## config.mk

```make
export PLATFORM = asap7
export DESIGN_NAME = stage_ex_md_flat
export DESIGN_NICKNAME = d
export VERILOG_FILES = /design/src/rtl/ex_pkg.sv /design/src/rtl/stage_ex_md_if.sv /design/src/rtl/ex_muldiv_iter.sv /design/src/rtl/stage_ex_md.sv /design/src/flat_wrapper.sv
export SDC_FILE = /design/constraint.sdc
export NUM_CORES = 2
export LEC_CHECK = 0
export BUFFER_PORTS_ARGS = -buffer_cell BUFx2_ASAP7_75t_R
export CAP_MARGIN = 15
export CORE_UTILIZATION = 45
export CORNER = BC
export CTS_BUF_LIST = BUFx4_ASAP7_75t_R BUFx8_ASAP7_75t_R
export DETAILED_ROUTE_END_ITERATION = 10
export PLACE_DENSITY = 0.66
export SYNTH_ARGS = -nofsm -noshare
export SYNTH_HDL_FRONTEND = slang
export SYNTH_SLANG_ARGS = --single-unit
```

## constraint.sdc

```tcl
# times in ps, capacitances in fF
create_clock -name clk -period 1715 [get_ports clk]
set_input_delay 343 -clock clk [delete_from_list [all_inputs] [get_ports clk]]
set_output_delay 343 -clock clk [all_outputs]
set_load 1 [all_outputs]
```

## src/rtl/ex_pkg.sv

```systemverilog
// Shared encodings for the execute stage: funct codes, forwarding and destination
// selects, ALUOp classes and the multiply/divide sequencer types.
package ex_pkg;

  localparam logic [5:0] FN_SLL   = 6'h00;
  localparam logic [5:0] FN_SRL   = 6'h02;
  localparam logic [5:0] FN_SRA   = 6'h03;
  localparam logic [5:0] FN_SLLV  = 6'h04;
  localparam logic [5:0] FN_SRLV  = 6'h06;
  localparam logic [5:0] FN_SRAV  = 6'h07;
  localparam logic [5:0] FN_MFHI  = 6'h10;
  localparam logic [5:0] FN_MTHI  = 6'h11;
  localparam logic [5:0] FN_MFLO  = 6'h12;
  localparam logic [5:0] FN_MTLO  = 6'h13;
  localparam logic [5:0] FN_MULT  = 6'h18;
  localparam logic [5:0] FN_MULTU = 6'h19;
  localparam logic [5:0] FN_DIV   = 6'h1A;
  localparam logic [5:0] FN_DIVU  = 6'h1B;
  localparam logic [5:0] FN_ADD   = 6'h20;
  localparam logic [5:0] FN_ADDU  = 6'h21;
  localparam logic [5:0] FN_SUB   = 6'h22;
  localparam logic [5:0] FN_SUBU  = 6'h23;
  localparam logic [5:0] FN_AND   = 6'h24;
  localparam logic [5:0] FN_OR    = 6'h25;
  localparam logic [5:0] FN_XOR   = 6'h26;
  localparam logic [5:0] FN_NOR   = 6'h27;
  localparam logic [5:0] FN_SLT   = 6'h2A;
  localparam logic [5:0] FN_SLTU  = 6'h2B;

  localparam logic [1:0] FWD_REG = 2'b00;
  localparam logic [1:0] FWD_WB  = 2'b01;
  localparam logic [1:0] FWD_MEM = 2'b10;

  localparam logic [1:0] RDST_RT = 2'b00;
  localparam logic [1:0] RDST_RD = 2'b01;
  localparam logic [1:0] RDST_RA = 2'b10;

  localparam logic [1:0] ALUOP_ADD   = 2'b00;
  localparam logic [1:0] ALUOP_SUB   = 2'b01;
  localparam logic [1:0] ALUOP_RTYPE = 2'b10;
  localparam logic [1:0] ALUOP_SLT   = 2'b11;

  typedef enum logic {IDLE, RUN} mdState_t;

  // Low two funct bits of 18h..1Bh select the operation directly.
  typedef enum logic [1:0] {
    MD_MULT  = 2'b00,
    MD_MULTU = 2'b01,
    MD_DIV   = 2'b10,
    MD_DIVU  = 2'b11
  } mdOp_t;

  function automatic logic isMdFunct(input logic [5:0] f);
    return (f == FN_MULT) || (f == FN_MULTU) || (f == FN_DIV) || (f == FN_DIVU);
  endfunction

  function automatic logic isHiLoFunct(input logic [5:0] f);
    return isMdFunct(f) || (f == FN_MFHI) || (f == FN_MTHI) ||
           (f == FN_MFLO) || (f == FN_MTLO);
  endfunction

endpackage

```

## src/rtl/stage_ex_md_if.sv

```systemverilog
// ID/EX operand/control bundle into the execute stage and the EX/MEM latch outputs.
interface stage_ex_md_if #(
  parameter int XLEN = 32
);
  logic            mem_read, mem_write, reg_write, alu_src;
  logic [1:0]      reg_dst, mem_to_reg, alu_op;
  logic [5:0]      funct;
  logic [4:0]      sa;
  logic [1:0]      forward_a, forward_b;
  logic [XLEN-1:0] data_rs, data_rt, sign_ext, wb_data;
  logic [4:0]      reg_rt, reg_rd;

  logic [XLEN-1:0] out_alu, out_data_rt;
  logic [4:0]      out_mux_rt_rd, out_reg_rt;
  logic            out_mem_read, out_mem_write, out_reg_write;
  logic [1:0]      out_mem_to_reg;

  modport master (
    output mem_read, mem_write, reg_write, alu_src, reg_dst, mem_to_reg, alu_op,
           funct, sa, forward_a, forward_b, data_rs, data_rt, sign_ext, wb_data,
           reg_rt, reg_rd,
    input  out_alu, out_data_rt, out_mux_rt_rd, out_reg_rt, out_mem_read,
           out_mem_write, out_reg_write, out_mem_to_reg
  );

  modport slave (
    input  mem_read, mem_write, reg_write, alu_src, reg_dst, mem_to_reg, alu_op,
           funct, sa, forward_a, forward_b, data_rs, data_rt, sign_ext, wb_data,
           reg_rt, reg_rd,
    output out_alu, out_data_rt, out_mux_rt_rd, out_reg_rt, out_mem_read,
           out_mem_write, out_reg_write, out_mem_to_reg
  );
endinterface

```

## src/rtl/ex_muldiv_iter.sv

```systemverilog
// Iterative shift-add multiplier / restoring divider retiring MD_STEP bits per cycle.
// Works on operand magnitudes; signs are reapplied combinationally on the done cycle.
module ex_muldiv_iter
  import ex_pkg::*;
#(
  parameter int XLEN    = 32,
  parameter int MD_STEP = 1
) (
  input  logic            clk,
  input  logic            reset,
  input  logic            start,
  input  mdOp_t           op,
  input  logic [XLEN-1:0] a,
  input  logic [XLEN-1:0] b,
  output logic            run,
  output logic            done,
  output logic [XLEN-1:0] hi,
  output logic [XLEN-1:0] lo
);

  localparam int NSTEP = XLEN / MD_STEP;
  localparam int CW    = $clog2(NSTEP + 1);

  mdState_t        state;
  logic [CW-1:0]   cnt;
  logic [XLEN-1:0] accHi, accLo, opnd, nHi, nLo, magA, magB;
  logic [XLEN:0]   t, s;
  logic            qb, isDiv, negQ, negR, divZero, sgnOp, negA, negB, zeroDiv;
  logic [2*XLEN-1:0] prod;

  function automatic logic [XLEN-1:0] negIf(input logic n, input logic [XLEN-1:0] v);
    return n ? -v : v;
  endfunction

  function automatic logic [2*XLEN-1:0] negIf2(input logic n, input logic [2*XLEN-1:0] v);
    return n ? -v : v;
  endfunction

  assign sgnOp   = ~op[0];
  assign negA    = sgnOp & a[XLEN-1];
  assign negB    = sgnOp & b[XLEN-1];
  assign magA    = negIf(negA, a);
  assign magB    = negIf(negB, b);
  assign zeroDiv = op[1] && (b == '0);
  assign run     = (state == RUN);
  assign done    = run && (cnt == CW'(1));

  // One iteration: MD_STEP shift-add or restoring-subtract steps.
  always_comb begin
    nHi = accHi;
    nLo = accLo;
    t   = '0;
    s   = '0;
    qb  = 1'b0;
    for (int i = 0; i < MD_STEP; i++) begin
      if (isDiv) begin
        t  = {nHi, nLo[XLEN-1]};
        qb = (t >= {1'b0, opnd});
        if (qb) t = t - {1'b0, opnd};
        nHi = t[XLEN-1:0];
        nLo = {nLo[XLEN-2:0], qb};
      end else begin
        s   = {1'b0, nHi} + (nLo[0] ? {1'b0, opnd} : '0);
        nHi = s[XLEN:1];
        nLo = {s[0], nLo[XLEN-1:1]};
      end
    end
  end

  always_comb begin
    prod = negIf2(negQ, {nHi, nLo});
    if (divZero) begin
      hi = accHi;
      lo = accLo;
    end else if (isDiv) begin
      hi = negIf(negR, nHi);
      lo = negIf(negQ, nLo);
    end else begin
      hi = prod[2*XLEN-1:XLEN];
      lo = prod[XLEN-1:0];
    end
  end

  always_ff @(posedge clk) begin
    if (reset) begin
      state   <= IDLE;
      cnt     <= '0;
      isDiv   <= 1'b0;
      negQ    <= 1'b0;
      negR    <= 1'b0;
      divZero <= 1'b0;
    end else begin
      case (state)
        IDLE: if (start) begin
          state   <= RUN;
          isDiv   <= op[1];
          negQ    <= negA ^ negB;
          negR    <= negA;
          divZero <= zeroDiv;
          cnt     <= zeroDiv ? CW'(1) : CW'(NSTEP);
        end
        RUN: begin
          cnt <= cnt - CW'(1);
          if (cnt == CW'(1)) state <= IDLE;
        end
        default: state <= IDLE;
      endcase
    end
  end

  // Datapath registers carry no reset; they are only observed through done.
  always_ff @(posedge clk) begin
    if (state == IDLE && start) begin
      if (zeroDiv) begin
        accHi <= a;
        accLo <= '1;
        opnd  <= b;
      end else if (op[1]) begin
        accHi <= '0;
        accLo <= magA;
        opnd  <= magB;
      end else begin
        accHi <= '0;
        accLo <= magB;
        opnd  <= magA;
      end
    end else if (state == RUN) begin
      accHi <= nHi;
      accLo <= nLo;
    end
  end

endmodule

```

## src/rtl/stage_ex_md.sv

```systemverilog
// Execute stage: operand forwarding, ALU, destination select, HI/LO with an
// iterative multiply/divide unit, and the EX/MEM pipeline latch.
module stage_ex_md
  import ex_pkg::*;
#(
  parameter int XLEN    = 32,
  parameter int MD_STEP = 1
) (
  input  logic         clk,
  input  logic         reset,
  input  logic         enable,
  input  logic         in_flush,
  output logic         md_busy,
  stage_ex_md_if.slave bus
);

  logic [XLEN-1:0]        opA, opBFwd, opB, aluRes, hiR, loR, mdHi, mdLo;
  logic signed [XLEN-1:0] opAS, opBS;
  logic                   isRType, isMd, isHiLo, mdRun, mdDone, mdStart, mtHi, mtLo, accept;
  logic [4:0]             dstSel;

  logic [XLEN-1:0] aluP1, dataRtP1;
  logic [4:0]      dstP1, regRtP1;
  logic            memReadP1, memWriteP1, regWriteP1;
  logic [1:0]      memToRegP1;

  function automatic logic [XLEN-1:0] fwdSel(input logic [1:0] sel, input logic [XLEN-1:0] regV,
                                             input logic [XLEN-1:0] wbV, input logic [XLEN-1:0] memV);
    case (sel)
      FWD_REG: return regV;
      FWD_WB:  return wbV;
      FWD_MEM: return memV;
      default: return regV;
    endcase
  endfunction

  // p0: operand selection and decode
  assign opA     = fwdSel(bus.forward_a, bus.data_rs, bus.wb_data, aluP1);
  assign opBFwd  = fwdSel(bus.forward_b, bus.data_rt, bus.wb_data, aluP1);
  assign opB     = bus.alu_src ? bus.sign_ext : opBFwd;
  assign opAS    = opA;
  assign opBS    = opB;
  assign isRType = (bus.alu_op == ALUOP_RTYPE);
  assign isMd    = isRType && isMdFunct(bus.funct);
  assign isHiLo  = isRType && isHiLoFunct(bus.funct);
  assign accept  = enable && !in_flush;
  assign mdStart = accept && isMd && !mdRun;
  assign mtHi    = accept && isRType && (bus.funct == FN_MTHI);
  assign mtLo    = accept && isRType && (bus.funct == FN_MTLO);
  assign md_busy = mdRun && isHiLo;

  always_comb begin
    case (bus.reg_dst)
      RDST_RT: dstSel = bus.reg_rt;
      RDST_RD: dstSel = bus.reg_rd;
      RDST_RA: dstSel = 5'd31;
      default: dstSel = bus.reg_rt;
    endcase
  end

  always_comb begin
    aluRes = '0;
    case (bus.alu_op)
      ALUOP_ADD: aluRes = opA + opB;
      ALUOP_SUB: aluRes = opA - opB;
      ALUOP_SLT: aluRes = {{(XLEN-1){1'b0}}, opAS < opBS};
      default: begin
        case (bus.funct)
          FN_SLL:            aluRes = opB << bus.sa;
          FN_SRL:            aluRes = opB >> bus.sa;
          FN_SRA:            aluRes = opBS >>> bus.sa;
          FN_SLLV:           aluRes = opB << opA[4:0];
          FN_SRLV:           aluRes = opB >> opA[4:0];
          FN_SRAV:           aluRes = opBS >>> opA[4:0];
          FN_MFHI:           aluRes = hiR;
          FN_MFLO:           aluRes = loR;
          FN_ADD, FN_ADDU:   aluRes = opA + opB;
          FN_SUB, FN_SUBU:   aluRes = opA - opB;
          FN_AND:            aluRes = opA & opB;
          FN_OR:             aluRes = opA | opB;
          FN_XOR:            aluRes = opA ^ opB;
          FN_NOR:            aluRes = ~(opA | opB);
          FN_SLT:            aluRes = {{(XLEN-1){1'b0}}, opAS < opBS};
          FN_SLTU:           aluRes = {{(XLEN-1){1'b0}}, opA < opB};
          default:           aluRes = '0;
        endcase
      end
    endcase
  end

  ex_muldiv_iter #(
    .XLEN    (XLEN),
    .MD_STEP (MD_STEP)
  ) uMd (
    .clk   (clk),
    .reset (reset),
    .start (mdStart),
    .op    (mdOp_t'(bus.funct[1:0])),
    .a     (opA),
    .b     (opBFwd),
    .run   (mdRun),
    .done  (mdDone),
    .hi    (mdHi),
    .lo    (mdLo)
  );

  // MT writes cannot coincide with completion: the hazard unit stalls them during RUN.
  always_ff @(posedge clk) begin
    if (reset) begin
      hiR <= '0;
      loR <= '0;
    end else if (mdDone) begin
      hiR <= mdHi;
      loR <= mdLo;
    end else begin
      if (mtHi) hiR <= opA;
      if (mtLo) loR <= opA;
    end
  end

  // p1: EX/MEM latch; a flush loads data but kills the side-effecting controls
  always_ff @(posedge clk) begin
    if (reset) begin
      aluP1      <= '0;
      dataRtP1   <= '0;
      dstP1      <= '0;
      regRtP1    <= '0;
      memToRegP1 <= '0;
      memReadP1  <= 1'b0;
      memWriteP1 <= 1'b0;
      regWriteP1 <= 1'b0;
    end else if (in_flush || enable) begin
      aluP1      <= aluRes;
      dataRtP1   <= opBFwd;
      dstP1      <= dstSel;
      regRtP1    <= bus.reg_rt;
      memToRegP1 <= bus.mem_to_reg;
      memReadP1  <= bus.mem_read  && !in_flush;
      memWriteP1 <= bus.mem_write && !in_flush;
      regWriteP1 <= bus.reg_write && !in_flush;
    end
  end

  assign bus.out_alu        = aluP1;
  assign bus.out_data_rt    = dataRtP1;
  assign bus.out_mux_rt_rd  = dstP1;
  assign bus.out_reg_rt     = regRtP1;
  assign bus.out_mem_to_reg = memToRegP1;
  assign bus.out_mem_read   = memReadP1;
  assign bus.out_mem_write  = memWriteP1;
  assign bus.out_reg_write  = regWriteP1;

endmodule

```

## src/flat_wrapper.sv

```systemverilog
// flat-port wrapper written by rule: the top's interface ports become plain ports
module stage_ex_md_flat import ex_pkg::*;
#(
  parameter int XLEN    = 32,
  parameter int MD_STEP = 1
)
  (clk, reset, enable, in_flush, md_busy, bus_mem_read, bus_mem_write, bus_reg_write, bus_alu_src, bus_reg_dst, bus_mem_to_reg, bus_alu_op, bus_funct, bus_sa, bus_forward_a, bus_forward_b, bus_data_rs, bus_data_rt, bus_sign_ext, bus_wb_data, bus_reg_rt, bus_reg_rd, bus_out_alu, bus_out_data_rt, bus_out_mux_rt_rd, bus_out_reg_rt, bus_out_mem_read, bus_out_mem_write, bus_out_reg_write, bus_out_mem_to_reg);
  stage_ex_md_if #(.XLEN(XLEN)) bus_i ();
  input  logic clk;
  input  logic reset;
  input  logic enable;
  input  logic in_flush;
  output logic md_busy;
  input wire logic [$bits(bus_i.mem_read)-1:0] bus_mem_read;
  input wire logic [$bits(bus_i.mem_write)-1:0] bus_mem_write;
  input wire logic [$bits(bus_i.reg_write)-1:0] bus_reg_write;
  input wire logic [$bits(bus_i.alu_src)-1:0] bus_alu_src;
  input wire logic [$bits(bus_i.reg_dst)-1:0] bus_reg_dst;
  input wire logic [$bits(bus_i.mem_to_reg)-1:0] bus_mem_to_reg;
  input wire logic [$bits(bus_i.alu_op)-1:0] bus_alu_op;
  input wire logic [$bits(bus_i.funct)-1:0] bus_funct;
  input wire logic [$bits(bus_i.sa)-1:0] bus_sa;
  input wire logic [$bits(bus_i.forward_a)-1:0] bus_forward_a;
  input wire logic [$bits(bus_i.forward_b)-1:0] bus_forward_b;
  input wire logic [$bits(bus_i.data_rs)-1:0] bus_data_rs;
  input wire logic [$bits(bus_i.data_rt)-1:0] bus_data_rt;
  input wire logic [$bits(bus_i.sign_ext)-1:0] bus_sign_ext;
  input wire logic [$bits(bus_i.wb_data)-1:0] bus_wb_data;
  input wire logic [$bits(bus_i.reg_rt)-1:0] bus_reg_rt;
  input wire logic [$bits(bus_i.reg_rd)-1:0] bus_reg_rd;
  output wire logic [$bits(bus_i.out_alu)-1:0] bus_out_alu;
  output wire logic [$bits(bus_i.out_data_rt)-1:0] bus_out_data_rt;
  output wire logic [$bits(bus_i.out_mux_rt_rd)-1:0] bus_out_mux_rt_rd;
  output wire logic [$bits(bus_i.out_reg_rt)-1:0] bus_out_reg_rt;
  output wire logic [$bits(bus_i.out_mem_read)-1:0] bus_out_mem_read;
  output wire logic [$bits(bus_i.out_mem_write)-1:0] bus_out_mem_write;
  output wire logic [$bits(bus_i.out_reg_write)-1:0] bus_out_reg_write;
  output wire logic [$bits(bus_i.out_mem_to_reg)-1:0] bus_out_mem_to_reg;
  assign bus_i.mem_read = bus_mem_read;
  assign bus_i.mem_write = bus_mem_write;
  assign bus_i.reg_write = bus_reg_write;
  assign bus_i.alu_src = bus_alu_src;
  assign bus_i.reg_dst = bus_reg_dst;
  assign bus_i.mem_to_reg = bus_mem_to_reg;
  assign bus_i.alu_op = bus_alu_op;
  assign bus_i.funct = bus_funct;
  assign bus_i.sa = bus_sa;
  assign bus_i.forward_a = bus_forward_a;
  assign bus_i.forward_b = bus_forward_b;
  assign bus_i.data_rs = bus_data_rs;
  assign bus_i.data_rt = bus_data_rt;
  assign bus_i.sign_ext = bus_sign_ext;
  assign bus_i.wb_data = bus_wb_data;
  assign bus_i.reg_rt = bus_reg_rt;
  assign bus_i.reg_rd = bus_reg_rd;
  assign bus_out_alu = bus_i.out_alu;
  assign bus_out_data_rt = bus_i.out_data_rt;
  assign bus_out_mux_rt_rd = bus_i.out_mux_rt_rd;
  assign bus_out_reg_rt = bus_i.out_reg_rt;
  assign bus_out_mem_read = bus_i.out_mem_read;
  assign bus_out_mem_write = bus_i.out_mem_write;
  assign bus_out_reg_write = bus_i.out_reg_write;
  assign bus_out_mem_to_reg = bus_i.out_mem_to_reg;
  stage_ex_md #(.XLEN(XLEN), .MD_STEP(MD_STEP)) u_core (.clk(clk), .reset(reset), .enable(enable), .in_flush(in_flush), .md_busy(md_busy), .bus(bus_i));
endmodule
```

== Word-level counts from Yosys, hierarchy flattened ==
Index checks and enable logic that the tools add are counted.

* Reductions and logical operators: 34
* Eq/ne operators: 34
* Magnitude comparators: 3
* Divide/modulo/power cells: 0
* Shift-type cells: 6
* Bitwise operators: 9
* Mux-type cells: 38
* Multipliers: 0
* Add/sub/neg operators: 10

{| class="wikitable"
|+ Operators with widths
! cell !! number
|-
| 32-bit two-way mux || 26
|-
| 32-bit one-hot mux with 16 select lines || 1
|-
| 32-bit negator || 4
|-
| 32-bit one-hot mux with 2 select lines || 2
|-
| 32-bit one-hot mux with 3 select lines || 1
|-
| 32-bit less-than comparator || 2
|-
| 64-bit two-way mux || 1
|-
| 64-bit negator || 1
|-
| 32-bit by 5-bit << shifter with 32-bit output || 2
|-
| 32-bit by 5-bit right shift with 32-bit output || 2
|-
| 32-bit by 5-bit >>> shifter with 32-bit output || 2
|-
| 32-bit subtractor || 2
|-
| 6-bit equality test, second input constant || 10
|-
| 6-bit by 5-bit equality test with 1-bit output, second input constant || 8
|-
| 32-bit by 32-bit adder with 33-bit output || 1
|-
| 33-bit by 32-bit >= comparator with 1-bit output || 1
|-
| 32-bit adder || 1
|-
| 32-bit AND || 1
|-
| 32-bit zero test || 1
|-
| 32-bit NOT || 1
|-
| 32-bit OR || 1
|-
| 32-bit XOR || 1
|-
| 6-bit by 3-bit equality test with 1-bit output, second input constant || 3
|-
| 1-bit logical AND || 15
|-
| 21 further kinds || 44
|}

* ROM bits: 0
* Input bits: 167
* Register bits after elaboration: 250
* RAM bits: 0
* Memories kept: 0
* Bits in latches: 0

== Longest topological paths before layout ==
* Depth after elaboration: 10
* Mapped depth: 24
* Depth with buffers taken out: 21

== By module ==
A second synthesis with hierarchy kept.

* Cells, all modules: 5681
* Area, all modules: 626.342 um^2

{| class="wikitable"
|+ Modules (own cells, without submodules)
! module !! instances !! seq. area each (um^2) !! cells an instance !! area an instance (um^2)
|-
| stage_ex_md || 1 || 41.699 || 3264 || 354.163
|-
| ex_muldiv_iter || 1 || 31.201 || 2417 || 272.179
|}

== Least setup slack after synthesis ==
Ideal clock, no wire load.

* Kind: input to register
* From: input bus_forward_b[1]
* To: register u_core.aluP1[29] (netlist: u_core.bus.out_alu[29])
* Required time: 1704.9 ps
* Setup time: 10.1 ps
* Stages: 24
* Slack: 893.2 ps
* Arrival time: 811.7 ps
* Cells stage by stage: BUFx6f -> XOR2x2 -> BUFx6f -> NOR2x1 -> AO221x1 -> OA21x2 -> BUFx2 -> INVx1 -> FAx1 -> INVx1 -> FAx1 -> INVx1 -> MAJx2 -> AO221x1 -> AOI22x1 -> AO21x1 -> OAI21x1 -> AO22x1 -> OA21x2 -> OA21x2 -> OA21x2 -> XNOR2x2 -> AO221x1 -> OA211x2

* Cells in the longest elaborated chain, start to end: 7
* Elaborated cells between the ends (all ways): 18
* Classes of those cells: add/sub (2); eq/ne (2); shift (6); mux (4); bitwise (4)

{| class="wikitable"
|+ RTL lines
! element !! line !! RTL
|-
| from (decl) || flat_wrapper.sv:24 || <nowiki>input wire logic [$bits(bus_i.forward_b)-1:0] bus_forward_b;</nowiki>
|-
| 2-bit equality test or 2-bit by 1-bit equality test with 1-bit output (tied branches) || stage_ex_md.sv:29 || <nowiki>case (sel)</nowiki>
|-
| 32-bit one-hot mux with 2 select lines (*) || stage_ex_md.sv:29 ||
|-
| 32-bit two-way mux (*) || stage_ex_md.sv:40 || <nowiki>assign opB = bus.alu_src ? bus.sign_ext : opBFwd;</nowiki>
|-
| branches (longest 3 deep; another with 32-bit subtractor) || -- ||
|-
| 32-bit one-hot mux with 3 select lines (*) || stage_ex_md.sv:63 || <nowiki>case (bus.alu_op)</nowiki>
|-
| to (signal assigned) || stage_ex_md.sv:133 || <nowiki>aluP1 <= aluRes;</nowiki>
|-
| to (decl) || stage_ex_md.sv:22 || <nowiki>logic [XLEN-1:0] aluP1, dataRtP1;</nowiki>
|}

Mark *: on every way between the ends.
A chain may end at the register's enable or synchronous reset.

== Worst setup path in the final report ==
* From: input bus_forward_a[1]
* To: register u_core.uMd.opnd[28]

* Cells in the longest elaborated chain, start to end: 6
* Elaborated cells between the ends (all ways): 8
* Classes of those cells: add/sub (1); eq/ne (2); mux (4); bitwise (1)

{| class="wikitable"
|+ RTL lines
! element !! line !! RTL
|-
| from (decl) || flat_wrapper.sv:23 || <nowiki>input wire logic [$bits(bus_i.forward_a)-1:0] bus_forward_a;</nowiki>
|-
| 2-bit equality test or 2-bit by 1-bit equality test with 1-bit output (tied branches) || stage_ex_md.sv:29 ||
|-
| 32-bit one-hot mux with 2 select lines (*) || stage_ex_md.sv:29 ||
|-
| 32-bit negator or 1-bit AND (tied branches) || ex_muldiv_iter.sv:32, ex_muldiv_iter.sv:40 ||
|-
| 32-bit two-way mux (*) || ex_muldiv_iter.sv:32 || <nowiki>return n ? -v : v;</nowiki>
|-
| 32-bit two-way mux (*) || ex_muldiv_iter.sv:118 || <nowiki>end else if (op[1]) begin</nowiki>
|-
| 32-bit two-way mux (*) || ex_muldiv_iter.sv:114 || <nowiki>if (zeroDiv) begin</nowiki>
|-
| to (signal assigned) || ex_muldiv_iter.sv:121 || <nowiki>opnd <= magB;</nowiki>
|-
| to (signal assigned) || ex_muldiv_iter.sv:125 || <nowiki>opnd <= magA;</nowiki>
|-
| to (decl) || ex_muldiv_iter.sv:26 || <nowiki>logic [XLEN-1:0] accHi, accLo, opnd, nHi, nLo, magA, magB;</nowiki>
|}

Every way passes the cells marked *; elsewhere a longest branch is shown, timed or not.

==> impl_results.md <==
* Minimum clock period at 889 ps
* Horiz. Die Dim at 37.8 microns
* Layout Skew at 8.09 ps
* # nets final at 5259
* Remaining DRCs at 0
* Capturing point of the worst reg2reg path: u_core.hiR[26]
* Area of the die at 1430 sq um
* Total iterations of the first detailed-routing run at 5
* Placement row count at 132
* Layout Area Growth over Synthesis at 1.06%
* Cells on worst reg2reg path at 16
* Sum of internal, switching and leakage power at 0.00167 W
* Port buffer count at 246
* Hold path depth at 1
* Final Max Slew Viols at 0
* Diode insertion count for antenna repair at 0
* Iteration-0 DRC count of the detailed router at 1744
* Placed inst area at 575 sq um
* Number of different library cells in the post-synthesis netlist at 54
* Flop2flop setup slack at 1104 ps
* Synthesized Nets at 5414
* Critical path start-end classification: input pin to flop
* Via count of the routed design at 53700
* Clock root buffer: BUFx8_ASAP7_75t_R
* Startpoint kind of the worst setup timing path: input pin
* Kind of end point of the critical path: flop
* Grt total ovfl at 0
* Amount of wire on M3 after detailed routing at 9560 microns
* Worst reg2reg startpoint: u_core.uMd.accLo[0]
* Fmax at 1120 MHz
* Worst hold-check slack at 39.1 ps
* Unrepaired setup endpoints after global routing: no
* Synthesized instance count at 5242
* WL M2 at 6730 microns
* Clock tree from TritonCTS: built
* Reg clk slew, reported paths at 12 ps
* Worst setup path end: u_core.uMd.opnd[28]
* Transition time at the pin with the least slew margin at 275 ps
* Power density normalized to cell area at 2860 nW/um^2
* Number of placed I/O pins at 247
* Status: finished clean
* Detail-routed via count per cell at 9.86
* Non-Filler Instances at 5444
* Worst max-slew margin expressed relative to the limit at 0.140
* Chip Height at 37.8 microns
* Core ar. at 1280 sq um
* Share of post-route cells with drive strength above 1 at 0.430
* Inserted Clock Buffers at 34
* Clock insertion delay at the later pin of the skew report at 72 ps
* Length of routed M4 wiring at 4010 microns
* Total of max-cap violations at 0
* Effective utilization at floorplan at 0.453
* Class of the worst hold path: flop to flop
* Clock tree sinks at 250
* Static Leak at 410 nW
* Cts repair resizes at 0
* Worst-path maximum fanout at 45
* Flip-flop and latch count after synthesis at 250
* Setup Buffers After CTS at 0
* Warnings, synthesis at 1
* Via count of the first global-routing pass at 44100
* Wire length per cell after detailed routing at 3.95 microns
* Number of nets with antenna violations after detailed routing at 0
* Origin of the worst setup path: bus_forward_a[1]
* Synth Cell Area at 578 sq um
* Data arrival, critical path at 956 ps
* Wire length of the first global-routing pass at 29400 microns
* Pin count of the biggest net entering global routing at 90
* Period utilisation layout at 0.519
* Maximum level of the CTS H-tree at 2
* Total detailed-routing wirelength at 21500 microns
* Aggregate global-route resource usage at 0.170
* Final hold violation count at 0
* Endpoints failing setup at 0
* Post-route cell area at 584 sq um
* Count of hold buffers inserted by post-cts repair at 0
* Critical path required time at 1781 ps
* Fraction of the yosys area taken by sequential cells at 0.126
* GP Congestion at 0.711
* Post-synthesis area per instance at 0.110 sq um
* Number of cells after detailed placement at 5382
* Half-perimeter wire length of the detailed placement result at 16400 microns
* Setup TNS after final layout at 0 ps
* Maximum resistive drop on vdd at 1.08 mV
* Number of buffers on the longest clock path at 3
[synthesized netlist by cell type (all sizes together)]
master	number	area (sq um)
AND2	396	34.7
AND3	187	16.5
AND4	66	6.75
AND5	27	3.67
AO21	557	48.7
AO211	20	4.67
AO22	37	4.86
AO221	106	15.5
AO222	15	2.62
AO31	30	7.00
AO32	61	7.12
AO33	1	0.146
AOI21	133	15.5
AOI211	49	8.57
AOI22	20	2.92
AOI221	14	2.86
BUF	470	34.9
DFFHQN	250	72.9
FA	5	1.02
INV	314	13.8
MAJ	101	13.3
NAND2	443	38.8
NAND3	21	3.50
NOR2	251	22.0
NOR3	16	2.57
OA21	341	34.8
OA211	366	42.7
OA22	6	0.875
OA221	1	0.233
OA222	20	3.50
OA31	19	4.16
OA33	2	0.292
OAI21	109	12.7
OAI22	17	2.48
OR2	199	17.5
OR3	211	18.5
OR4	38	3.88
OR5	4	0.467
XNOR2	239	38.3
XOR2	80	12.8
[metal layers]
layer / share of wire / up-vias / global-route usage
M2: 0.31 / 29000 / 0.368
M5: 0.050 / 81 / 0.0508
M7: 0.0011 / - / 0.00158
M6: 0.0049 / 4 / 0.00391
M1: - / 18400 / -
M3: 0.44 / 5529 / 0.322
M4: 0.19 / 683 / 0.0925
[worst min path at each step]
stage / start / to / slack (ps)
floorplan: u_core.uMd.accLo[28] / u_core.uMd.accLo[28] / 36
global placement: u_core.uMd.accLo[23] / u_core.uMd.accLo[23] / 38
detailed placement: u_core.uMd.accLo[23] / u_core.uMd.accLo[23] / 38
CTS: u_core.uMd.accLo[23] / u_core.uMd.accLo[23] / 39
global route: u_core.uMd.accLo[26] / u_core.uMd.accLo[26] / 40
finish: u_core.uMd.accLo[23] / u_core.uMd.accLo[23] / 39
[placed cells by master, fill, tap and decap left out, types with 37 or more instances in the layout]
master,instances
MAJx2_ASAP7_75t_R,101
OR2x2_ASAP7_75t_R,198
DFFHQNx1_ASAP7_75t_R,248
AOI211x1_ASAP7_75t_R,49
OR3x1_ASAP7_75t_R,211
AO32x1_ASAP7_75t_R,61
OA211x2_ASAP7_75t_R,366
NOR2x1_ASAP7_75t_R,249
AO22x1_ASAP7_75t_R,37
BUFx2_ASAP7_75t_R,245
NAND2x1_ASAP7_75t_R,442
AND2x2_ASAP7_75t_R,395
OR4x1_ASAP7_75t_R,38
AND4x1_ASAP7_75t_R,65
OA21x2_ASAP7_75t_R,341
BUFx8_ASAP7_75t_R,44
AOI21x1_ASAP7_75t_R,133
OAI21x1_ASAP7_75t_R,109
XOR2x2_ASAP7_75t_R,80
XNOR2x2_ASAP7_75t_R,239
INVx1_ASAP7_75t_R,306
AO221x1_ASAP7_75t_R,106
AND3x1_ASAP7_75t_R,183
AO21x1_ASAP7_75t_R,556
[report_power, final]
group / internal [W] / total [W] / switching [W]
Combinational: 0.000558 / 0.00113 / 0.000568
Clock: 0.000123 / 0.000225 / 0.000102
Sequential: 0.000261 / 0.000321 / 0.0000600
Total: 0.000942 / 0.00167 / 0.000730
[area by class of cell]
class / instances / area (sq um)
Clock buffer: 47 / 8.00
Clock inverter: 15 / 1.31
Fill cell: 6835 / 692
Inverter: 314 / 13.9
Multi-Input combinational cell: 4208 / 457
Sequential cell: 250 / 72.9
Tap cell: 331 / 9.65
Timing Repair Buffer: 279 / 21.8
[critical path: stages]
cell,delay (ps)
BUFx2_ASAP7_75t_R,39
INVx2_ASAP7_75t_R,52
BUFx3_ASAP7_75t_R,45
NAND2x1_ASAP7_75t_R,32
AO31x2_ASAP7_75t_R,47
AND5x1_ASAP7_75t_R,49
AND5x1_ASAP7_75t_R,46
AND3x1_ASAP7_75t_R,35
AND3x1_ASAP7_75t_R,28
AND3x1_ASAP7_75t_R,27
AND3x1_ASAP7_75t_R,32
AND3x1_ASAP7_75t_R,24
NOR2x1_ASAP7_75t_R,9
XNOR2x2_ASAP7_75t_R,28
NAND2x1_ASAP7_75t_R,6
OA211x2_ASAP7_75t_R,30
AO21x1_ASAP7_75t_R,16
[cells by family after synthesis]
group | Yosys count | synth area share
AOI/OAI and AO/OA | 1924 | 0.384
and+or+nand+nor | 1859 | 0.292
buffers and inverters | 784 | 0.0843
xor gates and xnor gates | 319 | 0.0885
DFF | 250 | 0.126
adders and majority gates | 106 | 0.0247
[stage by stage]
stage	worst slack, ps	util
2_1_floorplan	893	-
3_3_place_gp	779	0.449
3_5_place_dp	775	0.451
4_1_cts	853	0.458
5_1_grt	830	0.458
6_report	826	0.458
Note: power is estimated with default switching activity, not from simulation.
